The PDK used here is ASAP7 with modified .lib files: the timing, capacitance and power values were changed, while the .lef, .gds and wire RC files are unchanged. All results below are for the modified .lib, and differ from what the original PDK gives.

File: src/rtl/countdown_pkg.sv
// Shared definitions for the millisecond countdown timer: FSM state encoding
// and default timing/width constants.
package countdown_pkg;

    localparam int unsigned CLK_PER_MS_DEF = 50000;
    localparam int unsigned WIDTH_DEF      = 32;

    typedef logic [1:0] state_t;

    localparam state_t ST_IDLE    = 2'd0;
    localparam state_t ST_RUN     = 2'd1;
    localparam state_t ST_PAUSED  = 2'd2;
    localparam state_t ST_EXPIRED = 2'd3;

endpackage

File: src/rtl/countdown_timer_ms_ticker.sv
// Millisecond prescaler: counts enabled clock cycles and strobes tick on the
// last cycle of each millisecond, holding its count while disabled.
module ms_ticker #(
    parameter int unsigned CLK_PER_MS = 50000
) (
    input  logic clk,
    input  logic rst,
    input  logic en,
    input  logic clr,
    output logic tick
);

    localparam int unsigned CNT_W = (CLK_PER_MS > 1) ? $clog2(CLK_PER_MS) : 1;
    localparam logic [CNT_W-1:0] LAST = CNT_W'(CLK_PER_MS - 1);

    logic [CNT_W-1:0] cnt;

    // Combinational so the FSM sees the tick in the same cycle the count wraps.
    assign tick = en && (cnt == LAST);

    always_ff @(posedge clk) begin
        if (rst || clr) begin
            cnt <= '0;
        end else if (en) begin
            cnt <= (cnt == LAST) ? '0 : cnt + 1'b1;
        end
    end

endmodule

File: src/rtl/countdown_timer.sv
// Loadable millisecond countdown timer with pause, cancel and expiry
// reporting; the prescaler lives in ms_ticker, all sequencing lives here.
module countdown_timer
    import countdown_pkg::*;
#(
    parameter int unsigned CLK_PER_MS = CLK_PER_MS_DEF,
    parameter int unsigned WIDTH      = WIDTH_DEF
) (
    input  logic             clk,
    input  logic             rst,
    input  logic             load_valid,
    input  logic [WIDTH-1:0] load_value,
    output logic             load_ready,
    input  logic             pause,
    input  logic             cancel,
    output logic [WIDTH-1:0] remaining,
    output logic             busy,
    output logic             expired,
    output logic             expired_pulse
);

    state_t           state;
    state_t           state_nxt;
    logic [WIDTH-1:0] remaining_nxt;
    logic             pulse_nxt;
    logic             apply_tick;
    logic             load_acc;
    logic             tick;
    logic             tick_en;
    logic             tick_clr;

    assign load_ready = ((state == ST_IDLE) || (state == ST_EXPIRED)) && !cancel;
    assign load_acc   = load_valid && load_ready;

    // PAUSED with pause released counts too, so a pause costs exactly its
    // own length and no extra resume cycle.
    assign tick_en  = ((state == ST_RUN) || (state == ST_PAUSED)) && !pause && !cancel;
    assign tick_clr = cancel || load_acc;

    ms_ticker #(
        .CLK_PER_MS(CLK_PER_MS)
    ) u_ticker (
        .clk (clk),
        .rst (rst),
        .en  (tick_en),
        .clr (tick_clr),
        .tick(tick)
    );

    always_comb begin
        state_nxt     = state;
        remaining_nxt = remaining;
        pulse_nxt     = 1'b0;
        apply_tick    = 1'b0;
        if (cancel) begin
            state_nxt     = ST_IDLE;
            remaining_nxt = '0;
        end else begin
            case (state)
                ST_IDLE, ST_EXPIRED: begin
                    if (load_acc) begin
                        remaining_nxt = load_value;
                        if (load_value == '0) begin
                            state_nxt = ST_EXPIRED;
                            pulse_nxt = 1'b1;
                        end else begin
                            state_nxt = ST_RUN;
                        end
                    end
                end
                ST_RUN: begin
                    if (pause) begin
                        state_nxt = ST_PAUSED;
                    end else begin
                        apply_tick = tick;
                    end
                end
                ST_PAUSED: begin
                    if (!pause) begin
                        state_nxt  = ST_RUN;
                        apply_tick = tick;
                    end
                end
                default: begin
                    state_nxt     = ST_IDLE;
                    remaining_nxt = '0;
                end
            endcase
            // Saturating decrement: the last millisecond lands on zero and expires.
            if (apply_tick) begin
                if (remaining <= WIDTH'(1)) begin
                    remaining_nxt = '0;
                    state_nxt     = ST_EXPIRED;
                    pulse_nxt     = 1'b1;
                end else begin
                    remaining_nxt = remaining - 1'b1;
                end
            end
        end
    end

    always_ff @(posedge clk) begin
        if (rst) begin
            state         <= ST_IDLE;
            remaining     <= '0;
            busy          <= 1'b0;
            expired       <= 1'b0;
            expired_pulse <= 1'b0;
        end else begin
            state         <= state_nxt;
            remaining     <= remaining_nxt;
            busy          <= (state_nxt == ST_RUN) || (state_nxt == ST_PAUSED);
            expired       <= (state_nxt == ST_EXPIRED);
            expired_pulse <= pulse_nxt;
        end
    end

endmodule

File: config.mk
export PLATFORM = asap7
export DESIGN_NAME = countdown_timer
export DESIGN_NICKNAME = d
export VERILOG_FILES = /design/src/rtl/countdown_pkg.sv /design/src/rtl/countdown_timer_ms_ticker.sv /design/src/rtl/countdown_timer.sv
export SDC_FILE = /design/constraint.sdc
export NUM_CORES = 1
export LEC_CHECK = 0
export ABC_CLOCK_PERIOD_IN_PS = 880
export BUFFER_PORTS_ARGS = -buffer_cell BUFx2_ASAP7_75t_R
export CAP_MARGIN = 5
export CORE_UTILIZATION = 30
export CORNER = TC
export DETAILED_ROUTE_END_ITERATION = 7
export RECOVER_POWER = 100
export REMOVE_ABC_BUFFERS = 1
export SLEW_MARGIN = 10
export SYNTH_ARGS = -nofsm -noshare
export SYNTH_HDL_FRONTEND = slang
export SYNTH_HIERARCHICAL = 1
export SYNTH_MINIMUM_KEEP_SIZE = 0
export SYNTH_SLANG_ARGS = --single-unit
export TC_NLDM_LIB_FILES = /design/modified/asap7sc7p5t_AO_RVT_TT_nldm_211120.lib /design/modified/asap7sc7p5t_INVBUF_RVT_TT_nldm_220122.lib /design/modified/asap7sc7p5t_OA_RVT_TT_nldm_211120.lib /design/modified/asap7sc7p5t_SIMPLE_RVT_TT_nldm_211120.lib /design/modified/asap7sc7p5t_SEQ_RVT_TT_nldm_220123.lib
File: constraint.sdc
# times in ps, capacitances in fF
create_clock -name clk -period 880 [get_ports clk]
set_input_delay 88 -clock clk [delete_from_list [all_inputs] [get_ports clk]]
set_output_delay 88 -clock clk [all_outputs]
set_load 1 [all_outputs]
File: asap7_excerpts/config.mk
# From asap7/config.mk (excerpt)
# The design's config.mk overrides what is set with ?=.
export DONT_USE_CELLS          = *x1p*_ASAP7* *xp*_ASAP7*
export DONT_USE_CELLS          += SDF* ICG*
export MIN_ROUTING_LAYER       ?= M2
export MIN_CLK_ROUTING_LAYER   ?= M4
export MAX_ROUTING_LAYER       ?= M7
File: asap7_excerpts/tech.lef
# From asap7/lef/asap7_tech_1x_201209.lef (excerpt)
LAYER M2
  TYPE ROUTING ;
  DIRECTION HORIZONTAL ;
  WIDTH 0.018 ;
  PITCH 0.045 0.036 ;
END M2
LAYER M3
  TYPE ROUTING ;
  DIRECTION VERTICAL ;
  PITCH 0.036 ;
  WIDTH 0.018 ;
END M3
LAYER M4
  TYPE ROUTING ;
  DIRECTION HORIZONTAL ;
  PITCH 0.048 ;
  WIDTH 0.024 ;
END M4
LAYER M5
  TYPE ROUTING ;
  DIRECTION VERTICAL ;
  PITCH 0.048 ;
  WIDTH 0.024 ;
END M5
LAYER M6
  TYPE ROUTING ;
  DIRECTION HORIZONTAL ;
  PITCH 0.064 ;
  WIDTH 0.032 ;
END M6
LAYER M7
  TYPE ROUTING ;
  DIRECTION VERTICAL ;
  PITCH 0.064 ;
  WIDTH 0.032 ;
  TYPE ROUTING ;
  DIRECTION VERTICAL ;
END M7
# From asap7/lef/asap7sc7p5t_28_R_1x_220121a.lef (excerpt)
SITE asap7sc7p5t
  CLASS CORE ;
  SIZE 0.054 BY 0.270 ;
END asap7sc7p5t
File: asap7_excerpts/setRC.tcl
# From asap7/setRC.tcl (excerpt)
# kohm/um and fF/um, for estimates until the routed wires are extracted.
set_layer_rc -layer M2 -resistance 4.62311E-02 -capacitance 1.84542E-01
set_layer_rc -layer M3 -resistance 3.63251E-02 -capacitance 1.53955E-01
set_layer_rc -layer M4 -resistance 2.03083E-02 -capacitance 1.89434E-01
set_layer_rc -layer M5 -resistance 1.93005E-02 -capacitance 1.71593E-01
set_layer_rc -layer M6 -resistance 1.18619E-02 -capacitance 1.76146E-01
set_layer_rc -layer M7 -resistance 1.25311E-02 -capacitance 1.47030E-01
set_wire_rc -signal -resistance 3.23151E-02 -capacitance 1.73323E-01
set_wire_rc -clock -resistance 5.13971E-02 -capacitance 1.44549E-01
File: asap7_excerpts/modified/cells.lib
/* modified .lib: these are not the original PDK's values */
/* An excerpt, not the whole library; the values are the modified ones that the flow read. It holds,
   for a selection of cell families, the type with the most total area after synthesis of run 1. It
   also covers part of the worst setup path after layout of run 1. Some of that path's arcs have
   their delay table, with only the index points near the path's slews and loads. Of an arc's
   conditions, only those that set its delay on the path are kept. The other tables are samples, cut
   to their first index points. All files have the units and conditions of the first. Other cells,
   attributes and tables are omitted. */
/* /design/modified/asap7sc7p5t_AO_RVT_TT_nldm_211120.lib (modified) */
library (asap7sc7p5t_AO_RVT_TT_nldm_211120) {
  delay_model : table_lookup;
  capacitive_load_unit (1,ff);
  leakage_power_unit : "1pW";
  time_unit : "1ps";
  voltage_unit : "1V";
  nom_voltage : 0.7;
  lu_table_template (delay_template_7x7_x1) {
    variable_1 : input_net_transition;
    variable_2 : total_output_net_capacitance;
  }
  cell (AO21x1_ASAP7_75t_R) {
    area : 0.08748;
    leakage_power () {
      value : 174.72;
    }
    pin (Y) {
      direction : output;
      function : "(A1 * A2) + (B)";
      timing () {
        related_pin : "A1";
        timing_sense : positive_unate;
        timing_type : combinational;
        cell_rise (delay_template_7x7_x1) {
          index_1 ("5, 10, 20");
          index_2 ("0.72, 1.44, 2.88");
          values ( \
            "10.9385, 13.0855, 16.9867", \
            "11.6654, 13.8113, 17.7089", \
            "13.0005, 15.1486, 19.0542" \
          );
        }
      }
    }
    pin (A1) {
      direction : input;
      capacitance : 0.683911;
      rise_capacitance : 0.683911;
      fall_capacitance : 0.673399;
    }
    pin (A2) {
      direction : input;
      capacitance : 0.701125;
      rise_capacitance : 0.701125;
      fall_capacitance : 0.70062;
    }
    pin (B) {
      direction : input;
      capacitance : 0.702007;
      rise_capacitance : 0.694347;
      fall_capacitance : 0.702007;
    }
  }
}
/* /design/modified/asap7sc7p5t_INVBUF_RVT_TT_nldm_220122.lib (modified) */
library (asap7sc7p5t_INVBUF_RVT_TT_nldm_211120) {
  lu_table_template (delay_template_7x7_x1) {
    variable_1 : input_net_transition;
    variable_2 : total_output_net_capacitance;
  }
  cell (BUFx2_ASAP7_75t_R) {
    area : 0.0729;
    pin (Y) {
      direction : output;
      function : "A";
      timing () {
        related_pin : "A";
        timing_sense : positive_unate;
        timing_type : combinational;
        cell_fall (delay_template_7x7_x1) {
          index_1 ("5, 10, 20");
          index_2 ("23.04, 46.08");
          values ( \
            "49.2114, 82.5967", \
            "50.7623, 84.1286", \
            "53.9842, 87.4134" \
          );
        }
      }
    }
    pin (A) {
      direction : input;
      capacitance : 0.539622;
      rise_capacitance : 0.539622;
      fall_capacitance : 0.539572;
    }
  }
  cell (BUFx6f_ASAP7_75t_R) {
    area : 0.1458;
    leakage_power () {
      value : 667.113;
    }
    pin (Y) {
      direction : output;
      function : "A";
    }
    pin (A) {
      direction : input;
      capacitance : 1.2149;
      rise_capacitance : 1.21371;
      fall_capacitance : 1.2149;
    }
  }
  cell (INVx1_ASAP7_75t_R) {
    area : 0.04374;
    leakage_power () {
      value : 71.6223;
    }
    pin (Y) {
      direction : output;
      function : "!A";
      timing () {
        related_pin : "A";
        timing_sense : negative_unate;
        timing_type : combinational;
        cell_fall (delay_template_7x7_x1) {
          index_1 ("10, 20");
          index_2 ("0.72, 1.44, 2.88, 5.76, 11.52");
          values ( \
            "5.16772, 6.80693, 9.94066, 16.18, 28.6499", \
            "6.77109, 8.96078, 12.3291, 18.557, 31.0873" \
          );
        }
      }
    }
    pin (A) {
      direction : input;
      capacitance : 0.712917;
      rise_capacitance : 0.712917;
      fall_capacitance : 0.712594;
    }
  }
}
/* /design/modified/asap7sc7p5t_OA_RVT_TT_nldm_211120.lib (modified) */
library (asap7sc7p5t_OA_RVT_TT_nldm_211120) {
  lu_table_template (delay_template_7x7_x1) {
    variable_1 : input_net_transition;
    variable_2 : total_output_net_capacitance;
  }
  power_lut_template (power_template_7x7_x1) {
    variable_1 : input_transition_time;
    variable_2 : total_output_net_capacitance;
  }
  cell (OA21x2_ASAP7_75t_R) {
    area : 0.10206;
    leakage_power () {
      value : 378.761;
    }
    pin (Y) {
      direction : output;
      function : "(A1 * B) + (A2 * B)";
      timing () {
        related_pin : "A1";
        timing_sense : positive_unate;
        timing_type : combinational;
        cell_rise (delay_template_7x7_x1) {
          index_1 ("5, 10");
          index_2 ("1.44, 2.88");
          values ( \
            "12.4106, 14.5805", \
            "13.3054, 15.4739" \
          );
        }
      }
      internal_power () {
        related_pin : "B";
        when : "(!A1 * A2)";
        rise_power (power_template_7x7_x1) {
          index_1 ("5, 10");
          index_2 ("1.44, 2.88");
          values ( \
            "0.18193, 0.190722", \
            "0.178051, 0.186578" \
          );
        }
      }
    }
    pin (A1) {
      direction : input;
      capacitance : 0.793198;
      rise_capacitance : 0.782417;
      fall_capacitance : 0.793198;
    }
    pin (A2) {
      direction : input;
      capacitance : 0.836394;
      rise_capacitance : 0.835011;
      fall_capacitance : 0.836394;
    }
    pin (B) {
      direction : input;
      capacitance : 0.818895;
      rise_capacitance : 0.818895;
      fall_capacitance : 0.808109;
    }
  }
}
/* /design/modified/asap7sc7p5t_SIMPLE_RVT_TT_nldm_211120.lib (modified) */
library (asap7sc7p5t_SIMPLE_RVT_TT_nldm_211120) {
  lu_table_template (delay_template_7x7_x1) {
    variable_1 : input_net_transition;
    variable_2 : total_output_net_capacitance;
  }
  power_lut_template (power_template_7x7_x1) {
    variable_1 : input_transition_time;
    variable_2 : total_output_net_capacitance;
  }
  cell (AND3x1_ASAP7_75t_R) {
    area : 0.08748;
    leakage_power () {
      value : 114.866;
    }
    pin (Y) {
      direction : output;
      function : "(A * B * C)";
      timing () {
        related_pin : "B";
        timing_sense : positive_unate;
        timing_type : combinational;
        cell_rise (delay_template_7x7_x1) {
          index_1 ("160, 320");
          index_2 ("0.72, 1.44, 2.88");
          values ( \
            "35.2586, 38.5199, 43.9387", \
            "44.1706, 47.7787, 53.4496" \
          );
        }
      }
      internal_power () {
        related_pin : "C";
        rise_power (power_template_7x7_x1) {
          index_1 ("5, 10, 20");
          index_2 ("0.72, 1.44");
          values ( \
            "0.0663434, 0.0692374", \
            "0.0641617, 0.0669231", \
            "0.0609454, 0.0634508" \
          );
        }
      }
    }
    pin (A) {
      direction : input;
      capacitance : 0.566165;
      rise_capacitance : 0.565538;
      fall_capacitance : 0.566165;
    }
    pin (B) {
      direction : input;
      capacitance : 0.530894;
      rise_capacitance : 0.530894;
      fall_capacitance : 0.519457;
    }
    pin (C) {
      direction : input;
      capacitance : 0.530198;
      rise_capacitance : 0.530198;
      fall_capacitance : 0.517706;
    }
  }
  cell (NAND2x1_ASAP7_75t_R) {
    area : 0.08748;
    leakage_power () {
      value : 211.666;
    }
    pin (Y) {
      direction : output;
      function : "(!A) + (!B)";
      timing () {
        related_pin : "B";
        timing_sense : negative_unate;
        timing_type : combinational;
        cell_rise (delay_template_7x7_x1) {
          index_1 ("40, 80, 160");
          index_2 ("23.04, 46.08");
          values ( \
            "72.7795, 132.458", \
            "82.2558, 142.056", \
            "102.489, 162.456" \
          );
        }
      }
    }
    pin (A) {
      direction : input;
      capacitance : 0.960478;
      rise_capacitance : 0.960478;
      fall_capacitance : 0.925352;
    }
    pin (B) {
      direction : input;
      capacitance : 0.960621;
      rise_capacitance : 0.959178;
      fall_capacitance : 0.960621;
    }
  }
  cell (NOR2x1_ASAP7_75t_R) {
    area : 0.08748;
    leakage_power () {
      value : 186.283;
    }
    pin (Y) {
      direction : output;
      function : "(!A * !B)";
      timing () {
        related_pin : "A";
        timing_sense : negative_unate;
        timing_type : combinational;
        cell_rise (delay_template_7x7_x1) {
          index_1 ("5, 10");
          index_2 ("0.72, 1.44");
          values ( \
            "7.02708, 9.15136", \
            "8.16553, 10.3066" \
          );
        }
      }
    }
    pin (A) {
      direction : input;
      capacitance : 1.21165;
      rise_capacitance : 1.16613;
      fall_capacitance : 1.21165;
    }
    pin (B) {
      direction : input;
      capacitance : 1.23079;
      rise_capacitance : 1.23079;
      fall_capacitance : 1.2278;
    }
  }
  cell (OR4x1_ASAP7_75t_R) {
    area : 0.10206;
    leakage_power () {
      value : 100.374;
    }
    pin (Y) {
      direction : output;
      function : "(A) + (B) + (C) + (D)";
      timing () {
        related_pin : "A";
        timing_sense : positive_unate;
        timing_type : combinational;
        cell_fall (delay_template_7x7_x1) {
          index_1 ("20, 40, 80");
          index_2 ("1.44, 2.88, 5.76");
          values ( \
            "31.9417, 37.3409, 46.3986", \
            "36.6187, 41.9757, 51.0406", \
            "43.8737, 49.5909, 58.9254" \
          );
        }
      }
    }
    pin (A) {
      direction : input;
      capacitance : 0.775028;
      rise_capacitance : 0.775028;
      fall_capacitance : 0.770247;
    }
    pin (B) {
      direction : input;
      capacitance : 0.717411;
      rise_capacitance : 0.703396;
      fall_capacitance : 0.717411;
    }
    pin (C) {
      direction : input;
      capacitance : 0.71211;
      rise_capacitance : 0.698138;
      fall_capacitance : 0.71211;
    }
    pin (D) {
      direction : input;
      capacitance : 0.737402;
      rise_capacitance : 0.72123;
      fall_capacitance : 0.737402;
    }
  }
  cell (XNOR2x1_ASAP7_75t_R) {
    area : 0.17496;
    pin (Y) {
      direction : output;
      function : "(A * B) + (!A * !B)";
      timing () {
        related_pin : "B";
        timing_sense : positive_unate;
        timing_type : combinational;
        when : "A";
        cell_fall (delay_template_7x7_x1) {
          index_1 ("40, 80");
          index_2 ("1.44, 2.88, 5.76, 11.52");
          values ( \
            "21.6756, 24.8522, 30.7604, 42.3371", \
            "27.3465, 30.5446, 36.4649, 48.0638" \
          );
        }
      }
    }
    pin (A) {
      direction : input;
      capacitance : 1.61073;
      rise_capacitance : 1.57554;
      fall_capacitance : 1.61073;
    }
    pin (B) {
      direction : input;
      capacitance : 1.60733;
      rise_capacitance : 1.59577;
      fall_capacitance : 1.60733;
    }
  }
  cell (XNOR2x2_ASAP7_75t_R) {
    area : 0.16038;
    leakage_power () {
      value : 437.593;
    }
    pin (Y) {
      direction : output;
      function : "(A * B) + (!A * !B)";
    }
    pin (A) {
      direction : input;
      capacitance : 1.03101;
      rise_capacitance : 1.0265;
      fall_capacitance : 1.03101;
    }
    pin (B) {
      direction : input;
      capacitance : 0.996769;
      rise_capacitance : 0.996769;
      fall_capacitance : 0.885916;
    }
  }
}
/* /design/modified/asap7sc7p5t_SEQ_RVT_TT_nldm_220123.lib (modified) */
library (asap7sc7p5t_SEQ_RVT_TT_nldm_220123) {
  lu_table_template (delay_template_7x7) {
    variable_1 : input_net_transition;
    variable_2 : total_output_net_capacitance;
  }
  power_lut_template (passive_power_template_7x1) {
    variable_1 : input_transition_time;
  }
  cell (DFFHQNx1_ASAP7_75t_R) {
    area : 0.2916;
    leakage_power () {
      value : 266.495;
    }
    pin (QN) {
      direction : output;
      function : "IQN";
      timing () {
        related_pin : "CLK";
        timing_sense : non_unate;
        timing_type : rising_edge;
        cell_fall (delay_template_7x7) {
          index_1 ("20, 40, 80");
          index_2 ("2.88, 5.76, 11.52, 23.04");
          values ( \
            "53.0821, 63.3988, 80.5248, 112.2", \
            "57.7531, 68.0716, 85.2103, 116.877", \
            "64.1783, 74.503, 91.6345, 123.301" \
          );
        }
      }
    }
    pin (CLK) {
      direction : input;
      capacitance : 0.488978;
      rise_capacitance : 0.488701;
      fall_capacitance : 0.488978;
      internal_power () {
        when : "(!D * !QN)";
        fall_power (passive_power_template_7x1) {
          index_1 ("5, 10");
          values ( \
            "0.372994, 0.370763" \
          );
        }
      }
    }
    pin (D) {
      direction : input;
      capacitance : 0.575587;
      rise_capacitance : 0.575587;
      fall_capacitance : 0.572377;
    }
    ff (IQN,IQNN) {
      clocked_on : "CLK";
      next_state : "!D";
    }
  }
}
# results with the modified .lib
## Use of the excerpt's cells after synthesis of run 1

Instances and area:

| cell | count | total area (um2) |
|---|---|---|
| DFFHQNx1 | 53 | 15.455 |
| OA21x2 | 44 | 4.491 |
| AND3x1 | 34 | 2.974 |
| INVx1 | 59 | 2.581 |
| AO21x1 | 28 | 2.449 |
| NOR2x1 | 15 | 1.312 |
| OR4x1 | 12 | 1.225 |
| BUFx6f | 8 | 1.166 |
| XNOR2x2 | 7 | 1.123 |
| BUFx2 | 14 | 1.021 |
| NAND2x1 | 7 | 0.612 |
| XNOR2x1 | 1 | 0.175 |
| types not in the excerpt (33) | 153 | 18.240 |
| total | 435 | 52.823 |

## Worst setup path after layout of run 1, arc by arc

With extracted wires. A load is pins plus wire; the timer also models wire resistance, so a delay can differ from the table's value at that load.

| start of the path | value |
|---|---|
| kind | flip-flop to flip-flop |
| clock arrival at the launching flip-flop | 54.2 ps |

Arc by arc:

| cell | timing arc | edge in and out | input wire delay (ps) | slew at the input (ps) | fanout | output load (fF) | cell delay (ps) |
|---|---|---|---|---|---|---|---|
| DFFHQNx1 | CLK->QN | rise->fall | 0.0 | 28.8 | 7 | 7.28 | 69.8 |
| XNOR2x1 | B->Y | fall->fall | 0.4 | 54.1 | 5 | 3.90 | 28.7 |
| OR3x1 | C->Y | fall->fall | 0.6 | 26.6 | 1 | 0.73 | 26.6 |
| INVx1 | A->Y | fall->rise | 0.0 | 9.8 | 2 | 1.56 | 8.0 |
| INVx1 | A->Y | rise->fall | 0.0 | 11.2 | 9 | 8.92 | 22.6 |
| OR2x2 | A->Y | fall->fall | 0.9 | 44.8 | 6 | 6.61 | 35.3 |
| OR4x1 | A->Y | fall->fall | 0.7 | 24.6 | 7 | 4.67 | 43.9 |
| INVx1 | A->Y | fall->rise | 0.2 | 34.9 | 2 | 1.41 | 12.8 |
| INVx1 | A->Y | rise->fall | 0.1 | 14.5 | 1 | 0.76 | 6.0 |
| OR3x1 | B->Y | fall->fall | 0.0 | 6.1 | 1 | 0.59 | 22.1 |
| BUFx2 | A->Y | fall->fall | 0.0 | 9.0 | 36 | 35.86 | 58.8 |
| NAND2x1 | B->Y | fall->rise | 11.5 | 130.8 | 26 | 28.95 | 104.6 |
| AND3x1 | B->Y | rise->rise | 11.3 | 191.9 | 1 | 0.90 | 37.9 |
| OA21x2 | A2->Y | rise->rise | 0.1 | 14.2 | 1 | 0.82 | 12.8 |
| OA21x2 | A1->Y | rise->rise | 0.1 | 6.1 | 1 | 0.62 | 11.4 |

| end of the path | value |
|---|---|
| arrival | 581.5 ps |
| required time | 926.3 ps |
| setup slack | 344.8 ps |

# results with the modified .lib
==> metrics, run 1 <==
Max Slew Vio Count=0; Fmax=1.868 GHz; Hold WC Path Type=in -> reg; number of global-route vias before repair=4042; outcome=finished, final reports clean; vias post-DR=4342; CP Launch Point=state[1]$_SDFF_PP0_; Design Area, Final=59.60 sq um; worst-skew pair later-pin latency=55 ps; Reg-to-Reg Start=state[1]$_SDFF_PP0_; delay-heaviest family, CP=simple AND/OR/NAND/NOR gates; Worst Path Required=926 ps; total negative slack=0 ps; gp weighted congestion=0.5386; CTS HTree Levels=2; post-synthesis area per instance=0.1214 sq um; layout cell share with drive strength beyond 1=39.10%; clock tree buffer depth=2; Worst Path Max Fanout=36; Final HPWL DP=959.7 microns; Overflow after GRT=0; Area contributors post-synth=DFFHQNx1 29%, OA21x2 8.5%, AND3x1 5.6%; hold path start=rst; Hold Crit Depth=2; Final ANT Viol Nets=0; Final Hold Vio Count=0; # port buffers=72; post-synthesis simple-gate area fraction=31.11%; largest net degree at the start of global routing=37; largest family of logic cells by synthesized area=simple AND/OR/NAND/NOR gates; count of clock tree sinks=53; post-synthesis compound-gate area fraction=26.58%; Slowest-stage cell, CP=NAND2x1; final wirelength=1315 microns; Setup Viol. Count Final=0; Pleak=82.07 nW; fillcell total=815; fin util=34.76%; area delta synth->final=12.84%; storage element area=15.45 sq um; top-area cell type share of the netlist area=29.26%; worst flop-to-flop path endpoint=remaining[16]$_SDFFE_PP0P_; worst vdd ir=0.0006280 V; Routed WL per cell=2.240 microns; fin nets=527; post-placement cell area=58.48 sq um; CP most frequent cell=INVx1; Hold Buf Count CTS=0; skew final=4.307 ps; PnR Total Power=0.1301 mW; r2r setup slk=345 ps; post-synthesis adder-cell area fraction=0%; Seq/Total Area, Yosys=29.26%; largest area contributor in the netlist=DFFHQNx1; row count=48; core area=171.5 sq um; post_cts resized=0; reg2reg path depth=14; Period minus WS final=535.2 ps; crit path cell chain=XNOR2x1, OR3x1, INVx1, INVx1, OR2x2, OR4x1, INVx1, INVx1, OR3x1, BUFx2, NAND2x1, AND3x1, OA21x2, OA21x2; hold endpoint=remaining[22]$_SDFFE_PP0P_; CP arrival=582 ps; drt first pass iters=4; hold_ws=44.91 ps; CTS Root Cell=BUFx4; area of the multi-input gates=32.03 sq um; Worst Tran Pin Value=229.8 ps; Ant. Diodes=0; Die ar.=233.1 sq um; IO Count=73; XOR/XNOR Fraction of Synth Area=3.367%; post-synthesis cell type count=45; Num CTS Buffers=5; Synth warnings=33; Buf/Inv on CP=5; startpoint types=flop; type of the worst setup path=reg -> reg; DRC=0; RSZ-0062 raised after global routing=false; PwrDens=2183 nW/um^2; nature of the critical path endpoint=flop; synthesized cell area=52.82 sq um; Die H=15.27 microns; Post-Syn Instances=435; Max-slew headroom=28.19%; CTS tree=done; vias per cell=7.397; Crit path largest cell delay=105 ps; Die X=15.27 microns; Initial Util=30.81%; register bit total from synthesis=53; Tot GR Track Use=6.920%; Clock Pin Slew Worst Setup and Hold Paths=30 ps; first-pass GRT wire length=2055 microns; postcts setup bufs=0; DRT iter0 DRCs=53; final period utilization=60.82%; max-cap violation count=0
[synthesized netlist by cell type (all sizes together)]
cell type	instances
INV	60
AO22	4
AOI21	7
AO221	3
AO31	3
AOI22	1
AND4	21
OR3	13
NOR3	2
AND3	35
OR4	13
NOR2	16
OAI21	12
AO32	7
XOR2	3
AND5	10
OR2	4
XNOR2	8
OA21	44
NAND3	2
DFFHQN	53
OA211	10
NAND2	8
OR5	8
AND2	28
AO21	29
BUF	25
AOI211	4
OAI22	2
[power breakdown]
part	internal [mW]	total [mW]	switching (mW)
combinational	0.0138	0.0388	0.0250
clock	0.0145	0.0419	0.0273
sequential	0.0473	0.0494	0.00213
total	0.0756	0.130	0.0544
[cell usage in the layout, fill, tap and decap left out, drive strengths merged, types with 8 or more instances in the layout]
master | synthesis | layout
INV | 60 | 61
OA211 | 10 | 10
AND3 | 35 | 35
AND4 | 21 | 21
OAI21 | 12 | 12
XNOR2 | 8 | 8
AND2 | 28 | 28
AND5 | 10 | 10
NAND2 | 8 | 8
OR4 | 13 | 13
BUF | 25 | 79
DFFHQN | 53 | 53
OA21 | 44 | 44
OR5 | 8 | 8
OR3 | 13 | 13
NOR2 | 16 | 16
AO21 | 29 | 29
[registers in the layout, summed over array words and instances, names as in the netlist]
signal,count
busy,1
expired_pulse,1
state,2
expired,1
u_ticker/cnt,16
remaining,32
[cells by family after synthesis]
family,after synthesis
AO/OA/AOI/OAI,126
flip-flops,53
XOR/XNOR,11
buffers and inverters,85
AND/OR/NAND/NOR,160
[worst register-to-register path, delay by kind of cell (launching register included)]
family,cells,stage delay (ps)
DFF,1,70
xor gates and xnor gates,1,29
and+or+nand+nor,6,295
buffers and inverters,5,109
AOI/OAI and AO/OA,2,24
[worst max-delay path by stage]
| stage | to | cells after the start |
|---|---|---|
| 2_1_floorplan | remaining[16]$_SDFFE_PP0P_ | 13 |
| 3_3_place_gp | remaining[16]$_SDFFE_PP0P_ | 14 |
| 3_5_place_dp | remaining[16]$_SDFFE_PP0P_ | 14 |
| 4_1_cts | remaining[16]$_SDFFE_PP0P_ | 14 |
| 5_1_grt | remaining[16]$_SDFFE_PP0P_ | 14 |
| 6_report | remaining[16]$_SDFFE_PP0P_ | 14 |
[metal layers]
layer  routed length, microns  track usage (%)  vias up
M4                        126            2.611       38
M7                          0                0        -
M1                          -                -     1671
M2                        503            14.84     2340
M3                        653            14.43      293
M6                          0                0        0
M5                         32            1.626        0
[through the flow]
step | worst slack [ps] | std cells
global route | 321.9 | 587
global placement | 420.2 | 579
finish | 344.8 | 587
detailed placement | 414.9 | 579
floorplan | 413.0 | 410
CTS | 433.2 | 587
[area by class of cell]
class | instances | area share, %
inverter | 60 | 4.403
multi-input combinational | 297 | 53.74
sequential | 53 | 25.93
timing repair buffer | 73 | 8.929
tap | 96 | 4.697
clock inverter | 2 | 0.7094
clock buffer | 6 | 1.590
Power figures use the tool's default switching activity.
==> run 2: changes to the inputs <==
Settings changed: ABC_CLOCK_PERIOD_IN_PS 880 to 530.
Clock period 880 ps to 530 ps, I/O delays scaled along.
# results with the modified .lib
==> run 2 against run 1 <==
Against the previous run:
- cell count is the same
- flip-flop and latch count stayed put
- total power up 60%
- global-route usage is 0.056 points lower
==> metrics, run 2 (synthesized netlist as in run 1, its figures left out) <==
Tot GR Track Use=6.864%; Worst Path Required=582 ps; Final Hold Vio Count=0; skew final=5.953 ps; postcts setup bufs=0; Crit path largest cell delay=70 ps; Worst Path Max Fanout=31; count of clock tree sinks=53; gp weighted congestion=0.5722; Routed WL per cell=2.228 microns; Ant. Diodes=0; DRT iter0 DRCs=53; worst-skew pair later-pin latency=57 ps; commonest non-fill, non-tap cell in the layout=BUFx2; final period utilization=87.67%; Max-slew headroom=29.95%; core area=171.5 sq um; Period minus WS final=464.7 ps; Reg with most FFs=remaining; Setup Viol. Count Final=0; row count=48; M2 usage in global routing=14.82%; CP most frequent cell=INVx1; CTS HTree Levels=2; RSZ-0062 raised after global routing=false; Most Crowded Layer GR=M2; total negative slack=0 ps; Final HPWL DP=961.5 microns; M3 Usage GRT=13.89%; post_cts resized=0; max FFs per register=32; vias post-DR=4284; crit path to=remaining[0]$_SDFFE_PP0P_; largest net degree at the start of global routing=37; Die X=15.27 microns; vias per cell=7.298; clock tree buffer depth=2; type of the worst setup path=reg -> reg; Initial Util=30.81%; CP arrival=517 ps; Slowest-stage cell, CP=DFFHQNx1; drt first pass iters=4; Fmax=2.152 GHz; Die H=15.27 microns; Place WS=108.2 ps; CTS Root Cell=BUFx4; number of global-route vias before repair=4060; outcome=finished, final reports clean; r2r setup slk=65 ps; IO Count=73; layout cell share with drive strength beyond 1=39.31%; most frequent cells in the layout=73 x BUFx2, 60 x INVx1, 53 x DFFHQNx1; # port buffers=72; Overflow after GRT=0; CTS tree=done; Num CTS Buffers=5; reg2reg path depth=13; Worst Tran Pin Value=224.2 ps; Final ANT Viol Nets=0; Die ar.=233.1 sq um; worst flop-to-flop path endpoint=remaining[0]$_SDFFE_PP0P_; area delta synth->final=12.45%; Reg-to-Reg Start=state[1]$_SDFF_PP0_; max-cap violation count=0; PwrDens=3500 nW/um^2; GRT M4 Usage=2.886%; first-pass GRT wire length=2043 microns; DRC=0; worst vdd ir=0.001040 V; CP Launch Point=state[1]$_SDFF_PP0_; final wirelength=1308 microns; nature of the critical path endpoint=flop; fin nets=527; largest registers=remaining: 32 flops, u_ticker/cnt: 16 flops, state: 2 flops; Max Slew Vio Count=0; Clock Pin Slew Worst Setup and Hold Paths=33 ps; startpoint types=flop; Hold Buf Count CTS=0; crit path cell chain=XNOR2x1, OR3x1, INVx1, INVx1, OR2x2, OR4x1, INVx1, INVx1, OR3x1, BUFx2, AND2x4, AO221x1, OA211x2; Hold WC Path Type=in -> reg; Pleak=81.40 nW; slack of the critical path=65.35 ps
run 2: changes by cell type in the layout (fill, tap and decap cells not counted), sizes merged:
cell | before | now
INV | 61 | 62
BUF | 79 | 78
run 2: layout make-up:
cell class | instances | area, sq um
tap | 96 | 2.799
clock buffer | 5 | 0.5103
multi-input combinational | 297 | 32.15
timing repair buffer | 73 | 5.322
inverter | 60 | 2.624
clock inverter | 3 | 0.5395
fill | 859 | 112.1
sequential | 53 | 15.45
run 2: worst min-delay path by stage:
| stage | cells past startpoint | end | from | slack [ps] |
|---|---|---|---|---|
| floorplan | 1 | u_ticker/cnt[10]$_SDFFE_PP0P_ | u_ticker/cnt[10]$_SDFFE_PP0P_ | 46 |
| global placement | 1 | u_ticker/cnt[10]$_SDFFE_PP0P_ | u_ticker/cnt[10]$_SDFFE_PP0P_ | 50 |
| detailed placement | 1 | u_ticker/cnt[10]$_SDFFE_PP0P_ | u_ticker/cnt[10]$_SDFFE_PP0P_ | 49 |
| CTS | 2 | remaining[22]$_SDFFE_PP0P_ | rst | 6 |
| global route | 2 | remaining[22]$_SDFFE_PP0P_ | rst | 4 |
| finish | 2 | remaining[22]$_SDFFE_PP0P_ | rst | 8 |
run 2: layer usage:
metal / routed length (microns) / vias to the layer above
M1: - / 1671
M3: 632 / 267
M2: 511 / 2303
M4: 123 / 43
M5: 41 / 0
M7: 0 / -
M6: 0 / 0
run 2: where the power goes:
part           internal [mW]  switching (mW)  total, mW
Sequential            0.0785         0.00353     0.0820
Clock                 0.0142          0.0473     0.0615
Combinational         0.0229          0.0414     0.0644
Total                  0.116          0.0922      0.208
run 2: critical path, delay by kind of cell, from the launching register on:
kind	cells	cell delay, ps
xor+xnor	1	28
simple gates	5	193
compound gates	2	42
buf+inv	5	119
flops	1	70
run 2: per-stage QoR:
step | utilization [%] | std cells | hold slack [ps] | power [mW] | instance area (sq um)
floorplan | - | 410 | 46.33 | 0.1345 | 50.34
global placement | 34.11 | 579 | 49.62 | 0.1491 | 58.48
detailed placement | 34.11 | 579 | 49.35 | 0.1493 | 58.48
CTS | 34.72 | 587 | 6.060 | 0.2090 | 59.53
global route | 34.64 | 587 | 4.418 | 0.2152 | 59.40
finish | 34.64 | 587 | 7.610 | 0.2079 | 59.40
==> run 3: changes to the inputs <==
Settings changed: ABC_CLOCK_PERIOD_IN_PS 530 to 505, REMOVE_ABC_BUFFERS 1 to not set.
Clock period 530 ps to 505 ps, I/O delays scaled along.
# results with the modified .lib
==> run 3 against run 2 <==
Against the previous run:
- sequential power grew 5.0%
- flip-flop and latch count did not move
- count of clock-buffer cells in the layout rose by 1
- setup slack improved by 4.5 ps
- register-to-register slack improved by 4 ps
- die area did not move
- clock power is 7.0% lower
- fmax increased by 6.8%
- via count is 0.89% higher
- first-iteration DRC count grew to 2.6 times the previous value
- clock skew shrank 0.53 ps
- critical endpoint unchanged
==> metrics, run 3 (synthesized netlist as in run 1, its figures left out) <==
layout cell share with drive strength beyond 1=39.23%; Fmax=2.298 GHz; Final HPWL DP=937.9 microns; Final ANT Viol Nets=0; worst-skew pair later-pin latency=55 ps; Hold WC Path Type=in -> reg; CTS tree=done; Setup Viol. Count Final=0; CTS HTree Levels=2; DRT iter0 DRCs=138; max-cap violation count=0; number of global-route vias before repair=4021; worst vdd ir=0.001108 V; # port buffers=72; clock tree buffer depth=2; core area=171.5 sq um; Overflow after GRT=0; final wirelength=1266 microns; count of clock tree sinks=53; commonest non-fill, non-tap cell in the layout=BUFx2; Die ar.=233.1 sq um; syn nets=472; IO Count=73; largest net degree at the start of global routing=37; first-pass GRT wire length=1976 microns; PwrDens=3556 nW/um^2; Pleak=81.12 nW; fin util=34.44%; Routed WL per cell=2.153 microns; fin nets=528; Die H=15.27 microns; Period minus WS final=435.2 ps; vias per cell=7.350; DRC=0; skew final=5.421 ps; largest registers=remaining: 32 flops, u_ticker/cnt: 16 flops, state: 2 flops; Reg with most FFs=remaining; drt first pass iters=4; postcts setup bufs=0; type of the worst setup path=reg -> reg; CTS Root Cell=BUFx4; Final Hold Vio Count=0; startpoint types=flop; RSZ-0062 raised after global routing=false; Max Slew Vio Count=0; most frequent cells in the layout=75 x BUFx2, 60 x INVx1, 53 x DFFHQNx1; area delta synth->final=11.79%; Die X=15.27 microns; nature of the critical path endpoint=flop; final period utilization=86.17%; Initial Util=30.81%; Tot GR Track Use=6.683%; Max-slew headroom=30.69%; gp weighted congestion=0.6087; row count=48; post_cts resized=0; CP arrival=482 ps; Worst Path Required=551 ps; Worst Tran Pin Value=221.8 ps; Clock Pin Slew Worst Setup and Hold Paths=28 ps; max FFs per register=32; outcome=finished, final reports clean; Num CTS Buffers=5; total negative slack=0 ps; Ant. Diodes=0; vias post-DR=4322; Worst Path Max Fanout=18; Hold Buf Count CTS=0
[run 3: cell types whose count changed in the layout (fill, tap and decap cells not counted), sizes merged]
cell,before,now
BUF,78,80
CKINVDC,1,0
[run 3: path summary, 6_finish.rpt]
path | cells after the start | slack [ps] | to | startpoint
setup / recovery | 13 | 70 | remaining[0]$_SDFFE_PP0P_ | state[1]$_SDFF_PP0_
hold / removal | 2 | 12 | remaining[22]$_SDFFE_PP0P_ | rst
setup reg to reg | 13 | 70 | remaining[0]$_SDFFE_PP0P_ | state[1]$_SDFF_PP0_
hold reg to reg | 1 | 50 | u_ticker/cnt[10]$_SDFFE_PP0P_ | u_ticker/cnt[10]$_SDFFE_PP0P_
[run 3: cell type report]
cell class                      instances  area, sq um
Clock buffer                            6       0.5832
Clock inverter                          2       0.1604
Fill cell                             852        112.4
Inverter                               60        2.624
Multi-Input combinational cell        297        32.03
Sequential cell                        53        15.45
Tap cell                               96        2.799
Timing Repair Buffer                   74        5.395
[run 3: report_power, final]
| part | switching, mW | leakage, nW | internal [mW] |
|---|---|---|---|
| combinational | 0.0427 | 66.3 | 0.0239 |
| sequential | 0.00362 | 13.5 | 0.0824 |
| clock | 0.0434 | 1.33 | 0.0138 |
[run 3: critical path: stages, from the launching register on]
cell and delay, ps:
DFFHQNx1 69, XNOR2x1 28, OR3x1 26, INVx1 8
INVx1 23, OR2x2 35, OR4x1 45, INVx1 13
INVx1 6, OR3x1 32, BUFx2 44, NOR2x1 45
AO221x1 26, OA211x2 15
[run 3: per-layer routing]
metal,GRT usage [%],routed length [microns],part of all wire (%),up-vias
M7,0,0,0,-
M6,0,0,0,0
M5,1.483,31,2.4,0
M4,2.903,142,11,38
M3,12.96,599,47,282
M2,15.22,493,39,2330
M1,-,-,-,1672
[run 3: metrics by stage]
stage	power, mW	hold slack (ps)	instance area (sq um)	setup WS (ps)	std cells
after global placement	0.1560	48.81	58.57	110.3	580
after CTS	0.2114	11.34	59.31	103.7	588
after global routing	0.2181	10.09	59.05	55.63	588
after floorplan	0.1453	45.70	52.82	161.8	435
after detailed placement	0.1565	50.21	58.57	104.3	580
final	0.2100	12.10	59.05	69.84	588
